`src/rtl/pe_row_scheduler.sv`:
```
// pe_row_scheduler: row sequencer for one attention PE.
// Walks the query rows of a tile. Each row issues one Q read, streams NUM_KV
// K/V reads (the last one is marked), then waits for the PE output to be
// accepted by OSRAM. Carries no vector data.
// Optional build macro PE_SCHED_PERF_EN adds the stall_cycles counter port.
module pe_row_scheduler #(
    parameter int NUM_Q     = 64,
    parameter int NUM_KV    = 64,
    parameter int Q_ADDR_W  = (NUM_Q  > 1) ? $clog2(NUM_Q)  : 1,
    parameter int KV_ADDR_W = (NUM_KV > 1) ? $clog2(NUM_KV) : 1
) (
    input  logic                 clk,
    input  logic                 rst,
    input  logic                 start,
    input  logic                 abort,
    output logic                 busy,
    output logic                 done,
    output logic                 q_rd_vld,
    input  logic                 q_rd_rdy,
    output logic [Q_ADDR_W-1:0]  q_rd_addr,
    output logic                 kv_rd_vld,
    input  logic                 kv_rd_rdy,
    output logic [KV_ADDR_W-1:0] kv_rd_addr,
    output logic                 kv_last,
    input  logic                 o_vld,
    input  logic                 o_rdy,
    output logic [Q_ADDR_W-1:0]  o_wr_addr
`ifdef PE_SCHED_PERF_EN
    ,
    output logic [31:0]          stall_cycles
`endif
);

    typedef enum logic [2:0] {
        S_IDLE,
        S_LOAD_Q,
        S_STREAM_KV,
        S_DRAIN,
        S_DONE
    } state_e;

    localparam logic [Q_ADDR_W-1:0]  Q_LAST  = Q_ADDR_W'(NUM_Q - 1);
    localparam logic [KV_ADDR_W-1:0] KV_LAST = KV_ADDR_W'(NUM_KV - 1);

    state_e                state_q, state_d;
    logic [Q_ADDR_W-1:0]   q_cnt_q, q_cnt_d;
    logic [KV_ADDR_W-1:0]  kv_cnt_q, kv_cnt_d;

    // State and row/beat counters.
    // NOTE: sequential state uses non-blocking assignments so every flop
    // samples the pre-edge values regardless of statement order.
    always_ff @(posedge clk or posedge rst) begin
        if (rst) begin
            state_q  <= S_IDLE;
            q_cnt_q  <= '0;
            kv_cnt_q <= '0;
        end else begin
            state_q  <= state_d;
            q_cnt_q  <= q_cnt_d;
            kv_cnt_q <= kv_cnt_d;
        end
    end

    // Next-state and counter update; abort overrides every transition.
    // NOTE: every signal gets a default first, so no path leaves it
    // unassigned and no latch is inferred.
    always_comb begin
        state_d  = state_q;
        q_cnt_d  = q_cnt_q;
        kv_cnt_d = kv_cnt_q;
        if (abort) begin
            state_d  = S_IDLE;
            q_cnt_d  = '0;
            kv_cnt_d = '0;
        end else begin
            unique case (state_q)
                S_IDLE: begin
                    if (start) begin
                        state_d  = S_LOAD_Q;
                        q_cnt_d  = '0;
                        kv_cnt_d = '0;
                    end
                end
                S_LOAD_Q: begin
                    if (q_rd_rdy) state_d = S_STREAM_KV;
                end
                S_STREAM_KV: begin
                    if (kv_rd_rdy) begin
                        if (kv_cnt_q == KV_LAST) begin
                            kv_cnt_d = '0;
                            state_d  = S_DRAIN;
                        end else begin
                            kv_cnt_d = kv_cnt_q + 1'b1;
                        end
                    end
                end
                S_DRAIN: begin
                    // o_vld seen in any other state is a protocol error and is ignored.
                    if (o_vld && o_rdy) begin
                        if (q_cnt_q == Q_LAST) begin
                            state_d = S_DONE;
                        end else begin
                            q_cnt_d = q_cnt_q + 1'b1;
                            state_d = S_LOAD_Q;
                        end
                    end
                end
                S_DONE: begin
                    state_d = S_IDLE;
                    q_cnt_d = '0;
                end
                default: state_d = S_IDLE;
            endcase
        end
    end

    // Outputs decode registered state only; no ready/valid input reaches them.
    assign busy       = (state_q != S_IDLE);
    assign done       = (state_q == S_DONE);
    assign q_rd_vld   = (state_q == S_LOAD_Q);
    assign kv_rd_vld  = (state_q == S_STREAM_KV);
    assign kv_last    = (state_q == S_STREAM_KV) && (kv_cnt_q == KV_LAST);
    assign q_rd_addr  = q_cnt_q;
    assign kv_rd_addr = kv_cnt_q;
    assign o_wr_addr  = q_cnt_q;

`ifdef PE_SCHED_PERF_EN
    logic [31:0] stall_q, stall_d;

    // Saturating count of K/V request cycles refused by the SRAM.
    always_comb begin
        stall_d = stall_q;
        if (abort || (state_q == S_IDLE && start)) begin
            stall_d = '0;
        end else if (state_q == S_STREAM_KV && !kv_rd_rdy && stall_q != '1) begin
            stall_d = stall_q + 32'd1;
        end
    end

    // Stall counter register.
    always_ff @(posedge clk or posedge rst) begin
        if (rst) stall_q <= '0;
        else     stall_q <= stall_d;
    end

    assign stall_cycles = stall_q;
`endif

endmodule

```
`config.mk`:
```
export PLATFORM = ihp-sg13g2
export DESIGN_NAME = pe_row_scheduler
export DESIGN_NICKNAME = d
export VERILOG_FILES = /design/src/rtl/pe_row_scheduler.sv
export SDC_FILE = /design/constraint.sdc
export NUM_CORES = 1
export LEC_CHECK = 0
export BUFFER_PORTS_ARGS = -buffer_cell sg13g2_buf_4
export CAP_MARGIN = 20
export CORE_MARGIN = 24
export CORE_UTILIZATION = 26
export DETAILED_ROUTE_END_ITERATION = 12
export PLACE_DENSITY_LB_ADDON = 0.08
export SYNTH_ARGS = -nofsm -noshare
export SYNTH_HDL_FRONTEND = slang
export SYNTH_SLANG_ARGS = --single-unit
```
`constraint.sdc`:
```
create_clock -name clk -period 1.1 [get_ports clk]
set_input_delay 0.165 -clock clk [delete_from_list [all_inputs] [get_ports clk]]
set_output_delay 0.165 -clock clk [all_outputs]
set_load 0.01 [all_outputs]
```
==> flow_summary.json, run 1 <==
{
  "syn_to_final_growth_pct": 40.5,
  "rrSetupSlack_ns": 0.02,
  "grt_pass1_vias": 931,
  "grtUsagemetal4_pct": 0,
  "yosys.area.top_type": "dfrbpq_1",
  "ant_nets": 0,
  "grt_usage_pct": 3.56,
  "start_util_pct": 27.3,
  "dieArea_sq_um": 16200,
  "cp-endpoint": "kv_last",
  "hold_path.class": "in2reg",
  "syn_area_sq_um": 1630,
  "drv_cap": 0,
  "synth_most_common_cell": "dfrbpq_1",
  "yosysSeqAreaShare_pct": 45.0,
  "grt_pass1_wl_microns": 6050,
  "hpwl_microns": 3010,
  "ys_seq_elements": 15,
  "timing.slew.headroom_pct": 90.0,
  "grtUsagemetal2_pct": 9.06,
  "period_needed_ns": 1.13,
  "grtUsagemetal3_pct": 5.58,
  "setup_ws_ns": -0.0312,
  "synthTopCellsByCount": "15 x dfrbpq_1, 12 x o21ai_1, 9 x a21oi_1, 9 x nand2_1, 7 x inv_1",
  "busiest_layer": "Metal2",
  "setup_viol": 1,
  "wl_per_cell_microns": 24.9,
  "slew_violations": 0,
  "max_slew.worst_pin.slew_ns": 0.251,
  "r2r_cells": 5,
  "core_area_sq_um": 5990,
  "synth_top_area_share_pct": 45.0,
  "arrival_ns": 0.97,
  "clock_latency_ns": 0.19,
  "end_kind": "primary output",
  "nets": 166,
  "synth_area_per_cell_sq_um": 15.1,
  "routed_wl_microns": 3920,
  "hold_violations": 0,
  "num-fill-cells": 395,
  "skew_ns": 0.00378,
  "cts.clk_slew.worst_paths_ns": 0.04,
  "ioPinCount": 31,
  "die_x_microns": 127,
  "cts_root_buf": "buf_4",
  "port_buffers": 30,
  "status": "finished with violations",
  "max_freq_mhz": 884,
  "drv_fanout": 0,
  "startpoint_type": "flip-flop",
  "cts_tree": "done",
  "power.leakage_nw": 243,
  "critPathLaunch": "kv_rd_addr[0]$_DFFE_PP0P_",
  "taps": 0,
  "syn-num-nets": 116,
  "ir_worst_vdd_mv": 3.44,
  "yosys-top-cells-area": "dfrbpq_1 45%, o21ai_1 6.7%, a21oi_1 5.0%",
  "cts_buffer_depth": 2,
  "dr.pass1.iters": 4,
  "rsz0062_at_grt": "true",
  "cts_buffers": 5,
  "yosys_warnings": 1,
  "worst_ep_required_time_ns": 0.94,
  "setup_tns_ns": -0.0312,
  "gr-total-overflow": 0,
  "post-route-period-util_pct": 103,
  "antenna_found_initial": 0,
  "clock-sinks": 15,
  "reg2reg_from": "kv_rd_addr[0]$_DFFE_PP0P_",
  "drt_iter0_markers": 60,
  "gp_congestion": 0.510,
  "vias_per_cell": 5.76,
  "r2r-end": "state_q[0]$_DFFE_PP0P_",
  "antenna_cells": 0,
  "path_max_fanout": 2,
  "critical_path_class": "reg2out",
  "synth-main-ff-cell": "dfrbpq_1",
  "drc_errors": 0,
  "die_h_microns": 127,
  "vias": 904,
  "cts-htree-levels": 2,
  "finish.utilization_pct": 38.4,
  "synthCells": 108,
  "powerDensity_nw_per_um2": 545,
  "rows": 20,
  "grt_max_degree": 9,
  "violations": "negative setup slack",
  "drive_gt1_share_pct": 35.0,
  "synth_cell_types": 26
}
## worst max-delay path: stages, from the launching register on
cell	delay, ns
dfrbpq_2	0.19
and4_2	0.19
nand3_1	0.16
nor3_2	0.11
buf_4	0.13
## metrics by stage
stage	std cells	area (sq um)	setup WS (ns)	power [mW]	hold WS, ns
floorplan	108	1630	0.0690	0.863	0.223
global placement	146	2140	0.0483	0.937	0.305
detailed placement	146	2140	0.0365	0.936	0.311
CTS	154	2250	-0.0155	1.25	0.141
global route	157	2300	-0.0745	1.31	0.156
finish	157	2300	-0.0312	1.25	0.156
## cell type report
cell class	count	area, sq um	area share, %
Clock inverter	1	5.44	0.237
Inverter	7	38.1	1.66
Timing Repair Buffer	52	633	27.6
Sequential cell	15	742	32.3
Multi-Input combinational cell	77	806	35.1
Clock buffer	5	72.6	3.16
## timing repair
item                       in CTS  in global routing
pin swaps                       2                  5
setup endpoints to repair       1                 12
hold buffers                    0                  0
gates resized for setup         2                  7
setup buffers                   2                  3
## kinds of logic after synthesis
kind of cell / synth area share (%)
flops: 45.0
mux: 1.22
simple gates: 26.9
compound gates: 19.4
buf+inv: 7.55
## registers in the layout (all words and copies together) (netlist names)
| name | cells |
|---|---|
| state_q | 3 |
| o_wr_addr | 6 |
| kv_rd_addr | 6 |
## cell usage in the layout (no fill, tap or decap), types with 2 or more instances in the layout
| master | n |
|---|---|
| a21o_1 | 6 |
| nand2_1 | 9 |
| and3_1 | 3 |
| buf_2 | 3 |
| nor3_1 | 4 |
| nand3_1 | 3 |
| a221oi_1 | 2 |
| buf_4 | 35 |
| dfrbpq_1 | 11 |
| a21oi_1 | 7 |
| nor2_1 | 6 |
| nand2b_2 | 2 |
| dfrbpq_2 | 4 |
| a21oi_2 | 2 |
| o21ai_1 | 12 |
| nor3_2 | 3 |
| inv_1 | 8 |
| a22oi_1 | 2 |
| nor2b_1 | 3 |
| nand2b_1 | 5 |
| buf_1 | 17 |
| buf_8 | 2 |
## per-layer routing
layer	wire, microns	share of wire [%]
Metal3	1720	44
Metal5	0	0
Metal2	2190	56
Metal4	6	0.15
## how the worst min path moves through the flow
stage,slack [ns],from,cells after the start,to
2_1_floorplan,0.22,abort,1,state_q[0]$_DFFE_PP0P_
3_3_place_gp,0.31,o_wr_addr[2]$_DFFE_PP0P_,2,o_wr_addr[2]$_DFFE_PP0P_
3_5_place_dp,0.31,o_wr_addr[2]$_DFFE_PP0P_,2,o_wr_addr[2]$_DFFE_PP0P_
4_1_cts,0.14,abort,2,state_q[0]$_DFFE_PP0P_
5_1_grt,0.16,abort,2,state_q[0]$_DFFE_PP0P_
6_report,0.16,abort,2,state_q[0]$_DFFE_PP0P_
## power by group
part           switching, mW  total (mW)  internal [mW]
clock network          0.145       0.314          0.169
registers             0.0109       0.767          0.756
logic                 0.0860       0.171         0.0850
Power figures use the tool's default switching activity.
==> run 2, diff against run 1 <==
--- a/config.mk
+++ b/config.mk
@@ -7,10 +7,12 @@
 export LEC_CHECK = 0
 export BUFFER_PORTS_ARGS = -buffer_cell sg13g2_buf_4
 export CAP_MARGIN = 20
-export CORE_MARGIN = 24
-export CORE_UTILIZATION = 26
+export CORE_AREA = 24 24 87 90
 export DETAILED_ROUTE_END_ITERATION = 12
+export DIE_AREA = 0 0 111 114
 export PLACE_DENSITY_LB_ADDON = 0.08
+export REMOVE_ABC_BUFFERS = 1
+export SKIP_LAST_GASP = 1
 export SYNTH_ARGS = -nofsm -noshare
 export SYNTH_HDL_FRONTEND = slang
 export SYNTH_SLANG_ARGS = --single-unit
==> flow_summary.json, run 2 (synthesis results as in run 1) <==
{
  "reg2reg_from": "kv_rd_addr[3]$_DFFE_PP0P_",
  "post_dp_cell_area_sq_um": 2120,
  "powerDensity_nw_per_um2": 505,
  "dr.pass1.iters": 4,
  "grt_pass1_wl_microns": 5910,
  "end_kind": "primary output",
  "final_common_cell": "buf_4",
  "startpoint_type": "flip-flop",
  "post-route-period-util_pct": 99.6,
  "clock_latency_ns": 0.18,
  "final_cell_area_sq_um": 2290,
  "grt_pass1_vias": 922,
  "layout_common_cells": "31 x buf_4, 22 x buf_1, 14 x dfrbpq_1",
  "ant_nets": 0,
  "skew_ns": 0.00980,
  "drv_cap": 0,
  "cts_tree": "done",
  "rsz0062_at_grt": "true",
  "r2r-end": "state_q[2]$_DFFE_PP0P_",
  "cts_hold_buf": 0,
  "critPathLaunch": "kv_rd_addr[3]$_DFFE_PP0P_",
  "status": "finished, final reports clean",
  "syn_to_final_growth_pct": 40.0,
  "die_x_microns": 111,
  "post-place-cells": 146,
  "period_needed_ns": 1.10,
  "taps": 0,
  "worst_ep_required_time_ns": 0.94,
  "timing.slew.headroom_pct": 92.9,
  "power.leakage_nw": 110,
  "vias": 958,
  "vias_per_cell": 5.95,
  "dieArea_sq_um": 12700,
  "cts-htree-levels": 2,
  "r2r_cells": 5,
  "port_buffers": 30,
  "clock-sinks": 15,
  "gp_congestion": 0.543,
  "drive_gt1_share_pct": 31.7,
  "cp_slowest_cell": "and4_2",
  "cts_buffers": 5,
  "nets": 170,
  "grt_max_degree": 9,
  "hold_violations": 0,
  "die_h_microns": 114,
  "fin_cells": 161,
  "start_util_pct": 43.0,
  "drt_iter0_markers": 82,
  "wl_per_cell_microns": 23.8,
  "drc_errors": 0,
  "hold_path.class": "in2reg",
  "cp-endpoint": "kv_last",
  "grt_usage_pct": 4.31,
  "path_cells": "and4_2 -> nand3_1 -> nor3_2 -> buf_4",
  "antenna_cells": 0,
  "max_freq_mhz": 913,
  "hpwl_microns": 3030,
  "max_slew.worst_pin.slew_ns": 0.177,
  "critical_path_class": "reg2out",
  "path_max_fanout": 3,
  "core_area_sq_um": 3800,
  "routed_wl_microns": 3830,
  "cts.clk_slew.worst_paths_ns": 0.06,
  "cts_buffer_depth": 2,
  "ir_worst_vdd_mv": 3.53,
  "rrSetupSlack_ns": 0.05,
  "arrival_ns": 0.93,
  "slew_violations": 0,
  "cts_root_buf": "buf_2",
  "ioPinCount": 31,
  "num-fill-cells": 202,
  "setup_viol": 0,
  "antenna_found_initial": 0,
  "gr-total-overflow": 0,
  "drv_fanout": 0,
  "finish.utilization_pct": 60.2,
  "rows": 16,
  "slowest_delay_ns": 0.19
}
==> run 2: changes by cell type in the layout (fill, tap and decap cells not counted), moves of 3 or more <==
cell	change
buf_1	+5
buf_2	+4
buf_4	-4
dfrbpq_1	+3
dfrbpq_2	-3
==> run 2: routing by layer <==
layer	vias up	GRT usage [%]	routed length [microns]
Metal1	492	-	-
Metal2	441	10.6	1970
Metal3	25	7.13	1780
Metal5	-	0	0
Metal4	0	0	87
==> run 2: cell type report <==
cell class,instances,area [sq um],area share (%)
multi-input combinational,77,811,35.4
clock inverter,1,5.44,0.238
inverter,7,38.1,1.67
sequential,15,737,32.2
clock buffer,5,45.4,1.98
timing repair buffer,56,651,28.5
==> run 2: worst min-delay path by stage <==
| stage | from | slack, ns | cells past startpoint | to |
|---|---|---|---|---|
| after floorplan | abort | 0.22 | 1 | state_q[0]$_DFFE_PP0P_ |
| after global placement | o_wr_addr[2]$_DFFE_PP0P_ | 0.30 | 2 | o_wr_addr[2]$_DFFE_PP0P_ |
| after detailed placement | o_wr_addr[2]$_DFFE_PP0P_ | 0.31 | 2 | o_wr_addr[2]$_DFFE_PP0P_ |
| after CTS | abort | 0.15 | 2 | state_q[1]$_DFFE_PP0P_ |
| after global routing | abort | 0.14 | 2 | state_q[0]$_DFFE_PP0P_ |
| final | abort | 0.16 | 2 | state_q[1]$_DFFE_PP0P_ |
==> run 2: where the power goes <==
| part | internal, mW | switching, mW | total [mW] |
|---|---|---|---|
| sequential | 0.752 | 0.0112 | 0.763 |
| clock | 0.0926 | 0.125 | 0.218 |
| combinational | 0.0838 | 0.0904 | 0.174 |
==> run 2: per-stage QoR <==
| stage | setup TNS [ns] | power [mW] | worst slack [ns] | hold slack, ns |
|---|---|---|---|---|
| global placement | 0 | 0.924 | 0.0640 | 0.305 |
| floorplan | 0 | 0.849 | 0.0674 | 0.223 |
| detailed placement | 0 | 0.927 | 0.0514 | 0.311 |
| CTS | 0 | 1.14 | 0.00499 | 0.149 |
| global route | -0.143 | 1.20 | -0.0843 | 0.143 |
| finish | 0 | 1.16 | 0.00446 | 0.162 |
==> run 2: worst max-delay path: cells and delay by family (launching register included) <==
family,cells,cell delay (ns)
buf+inv,1,0.12
simple gates,3,0.45
flops,1,0.18
==> run 2: repair_timing <==
item	in CTS	in global routing
setup endpoints to repair	1	13
gates cloned	0	0
setup buffers	0	9
pin swaps	0	5
gates resized for setup	1	4
==> run 3, diff against run 2 <==
--- a/config.mk
+++ b/config.mk
@@ -10,8 +10,9 @@
 export CORE_AREA = 24 24 87 90
 export DETAILED_ROUTE_END_ITERATION = 12
 export DIE_AREA = 0 0 111 114
-export PLACE_DENSITY_LB_ADDON = 0.08
+export PLACE_DENSITY = 0.67
 export REMOVE_ABC_BUFFERS = 1
+export SETUP_SLACK_MARGIN = 0.3
 export SKIP_LAST_GASP = 1
 export SYNTH_ARGS = -nofsm -noshare
 export SYNTH_HDL_FRONTEND = slang
==> constraint.sdc (replaced) <==
create_clock -name clk -period 1.3 [get_ports clk]
set_input_delay 0.195 -clock clk [delete_from_list [all_inputs] [get_ports clk]]
set_output_delay 0.195 -clock clk [all_outputs]
set_load 0.01 [all_outputs]
==> flow_summary.json, run 3 (synthesis results as in run 1) <==
{
  "finish.utilization_pct": 62.9,
  "fin_cells": 164,
  "grt_usage_pct": 4.54,
  "startpoint_type": "flip-flop",
  "cts.clk_slew.worst_paths_ns": 0.05,
  "setup_tns_ns": 0,
  "core_area_sq_um": 3800,
  "worst_ep_required_time_ns": 1.11,
  "rrSetupSlack_ns": 0.21,
  "antenna_cells": 0,
  "wl_per_cell_microns": 25.2,
  "rows": 16,
  "detail_route.wirelength.metal2_microns": 2170,
  "cts_buffer_depth": 2,
  "max_freq_mhz": 887,
  "nets": 173,
  "skew_ns": 0.00851,
  "dieArea_sq_um": 12700,
  "hold_path.class": "in2reg",
  "powerDensity_nw_per_um2": 421,
  "r2r_cells": 6,
  "post-route-period-util_pct": 86.7,
  "antenna_found_initial": 0,
  "syn_to_final_growth_pct": 46.3,
  "path_max_fanout": 2,
  "die_x_microns": 111,
  "ioPinCount": 31,
  "max_slew.worst_pin.slew_ns": 0.216,
  "num-fill-cells": 203,
  "slew_violations": 0,
  "dr.pass1.iters": 4,
  "critPathLaunch": "kv_rd_addr[0]$_DFFE_PP0P_",
  "drt_iter0_markers": 99,
  "ant_nets": 0,
  "die_h_microns": 114,
  "cp_slowest_cell": "dfrbpq_2",
  "wl_metal4_microns": 251,
  "routed_wl_microns": 4130,
  "path_depth": 4,
  "layout_common_cells": "31 x buf_4, 20 x buf_1, 12 x o21ai_1, 12 x buf_2, 10 x dfrbpq_2",
  "hold_ws_ns": 0.181,
  "grt_pass1_wl_microns": 6170,
  "status": "finished, final reports clean",
  "power.leakage_nw": 106,
  "vias": 995,
  "final_common_cell": "buf_4",
  "end_kind": "primary output",
  "critPathTopFamily": "simple AND/OR/NAND/NOR gates",
  "hpwl_microns": 2820,
  "wl_metal3_microns": 1690,
  "cts_root_buf": "buf_2",
  "arrival_ns": 0.93,
  "cp-endpoint": "kv_last",
  "ir_worst_vdd_mv": 4.76,
  "gp_congestion": 0.540,
  "reg2reg_from": "kv_rd_addr[0]$_DFFE_PP0P_",
  "drc_errors": 0,
  "drv_fanout": 0,
  "critical_path_class": "reg2out",
  "cp_num_buf_inv": 1,
  "pre_cts_slack_ns": 0.183,
  "grt_max_degree": 9,
  "clock_latency_ns": 0.19,
  "rsz0062_at_grt": "true",
  "period_needed_ns": 1.13,
  "hold_violations": 0,
  "port_buffers": 30,
  "clock-sinks": 15,
  "path_cells": "and4_2 -> nand3_1 -> nor3_2 -> buf_4",
  "gr-total-overflow": 0,
  "vias_per_cell": 6.07,
  "post-place-cells": 134,
  "taps": 0,
  "r2r-end": "state_q[0]$_DFFE_PP0P_",
  "cts-htree-levels": 2,
  "cts_buffers": 5,
  "setup_viol": 0,
  "drive_gt1_share_pct": 48.8,
  "grt_pass1_vias": 923,
  "slowest_delay_ns": 0.20,
  "cts_tree": "done",
  "drv_cap": 0,
  "timing.slew.headroom_pct": 91.4,
  "setup_ws_ns": 0.173,
  "start_util_pct": 43.0
}
==> run 3: cell count changes in the layout (fill, tap and decap cells not counted), moves of 3 or more <==
cell      before  now
dfrbpq_1      14    5
a21oi_2        1    4
dfrbpq_2       1   10
nor2_1         6    2
buf_2          7   12
nor2_2         0    4
a21oi_1        8    5
==> run 3: metal layers <==
| layer | vias to the layer above | GRT usage, % | part of all wire (%) |
|---|---|---|---|
| Metal4 | 2 | 0.193 | 6.1 |
| Metal5 | - | 0 | 0.15 |
| Metal2 | 435 | 12.4 | 53 |
| Metal3 | 61 | 6.42 | 41 |
| Metal1 | 497 | - | - |
==> run 3: through the flow <==
step | total power, mW | area [sq um]
after floorplan | 0.718 | 1550
final | 1.01 | 2390
after detailed placement | 0.776 | 2020
after global routing | 1.05 | 2390
after global placement | 0.775 | 2020
after CTS | 0.971 | 2200
==> run 3: worst min path at each step <==
stage	from	endpoint	slack, ns	depth (start not counted)
floorplan	abort	state_q[0]$_DFFE_PP0P_	0.25	1
global route	abort	state_q[0]$_DFFE_PP0P_	0.17	2
global placement	o_wr_addr[2]$_DFFE_PP0P_	o_wr_addr[2]$_DFFE_PP0P_	0.30	2
finish	abort	state_q[0]$_DFFE_PP0P_	0.18	2
detailed placement	o_wr_addr[2]$_DFFE_PP0P_	o_wr_addr[2]$_DFFE_PP0P_	0.30	2
CTS	abort	state_q[0]$_DFFE_PP0P_	0.17	2
==> run 3: what timing repair did <==
action                     CTS  global route
setup buffers               10            14
pin swaps                    7            12
cloned                       0             0
setup endpoints to repair   18            18
hold buffers                 0             0
gates resized for setup     18            19
==> run 3: area by class of cell <==
| cell class | instances | area (sq um) | share of cell area (%) |
|---|---|---|---|
| Clock inverter | 1 | 5.44 | 0.228 |
| Multi-Input combinational cell | 77 | 865 | 36.2 |
| Timing Repair Buffer | 59 | 682 | 28.5 |
| Sequential cell | 15 | 753 | 31.5 |
| Inverter | 7 | 39.9 | 1.67 |
| Clock buffer | 5 | 45.4 | 1.90 |
==> run 3: worst register-to-register path: cells and delay by family, from the launching register on <==
kind	cells	stage delay, ns
simple gates	3	0.40
compound gates	2	0.26
flops	1	0.20
buf+inv	1	0.10
==> run 3: where the power goes <==
part / internal [mW] / switching [mW]
Combinational: 0.0841 / 0.0828
Sequential: 0.639 / 0.0120
Clock: 0.0784 / 0.111
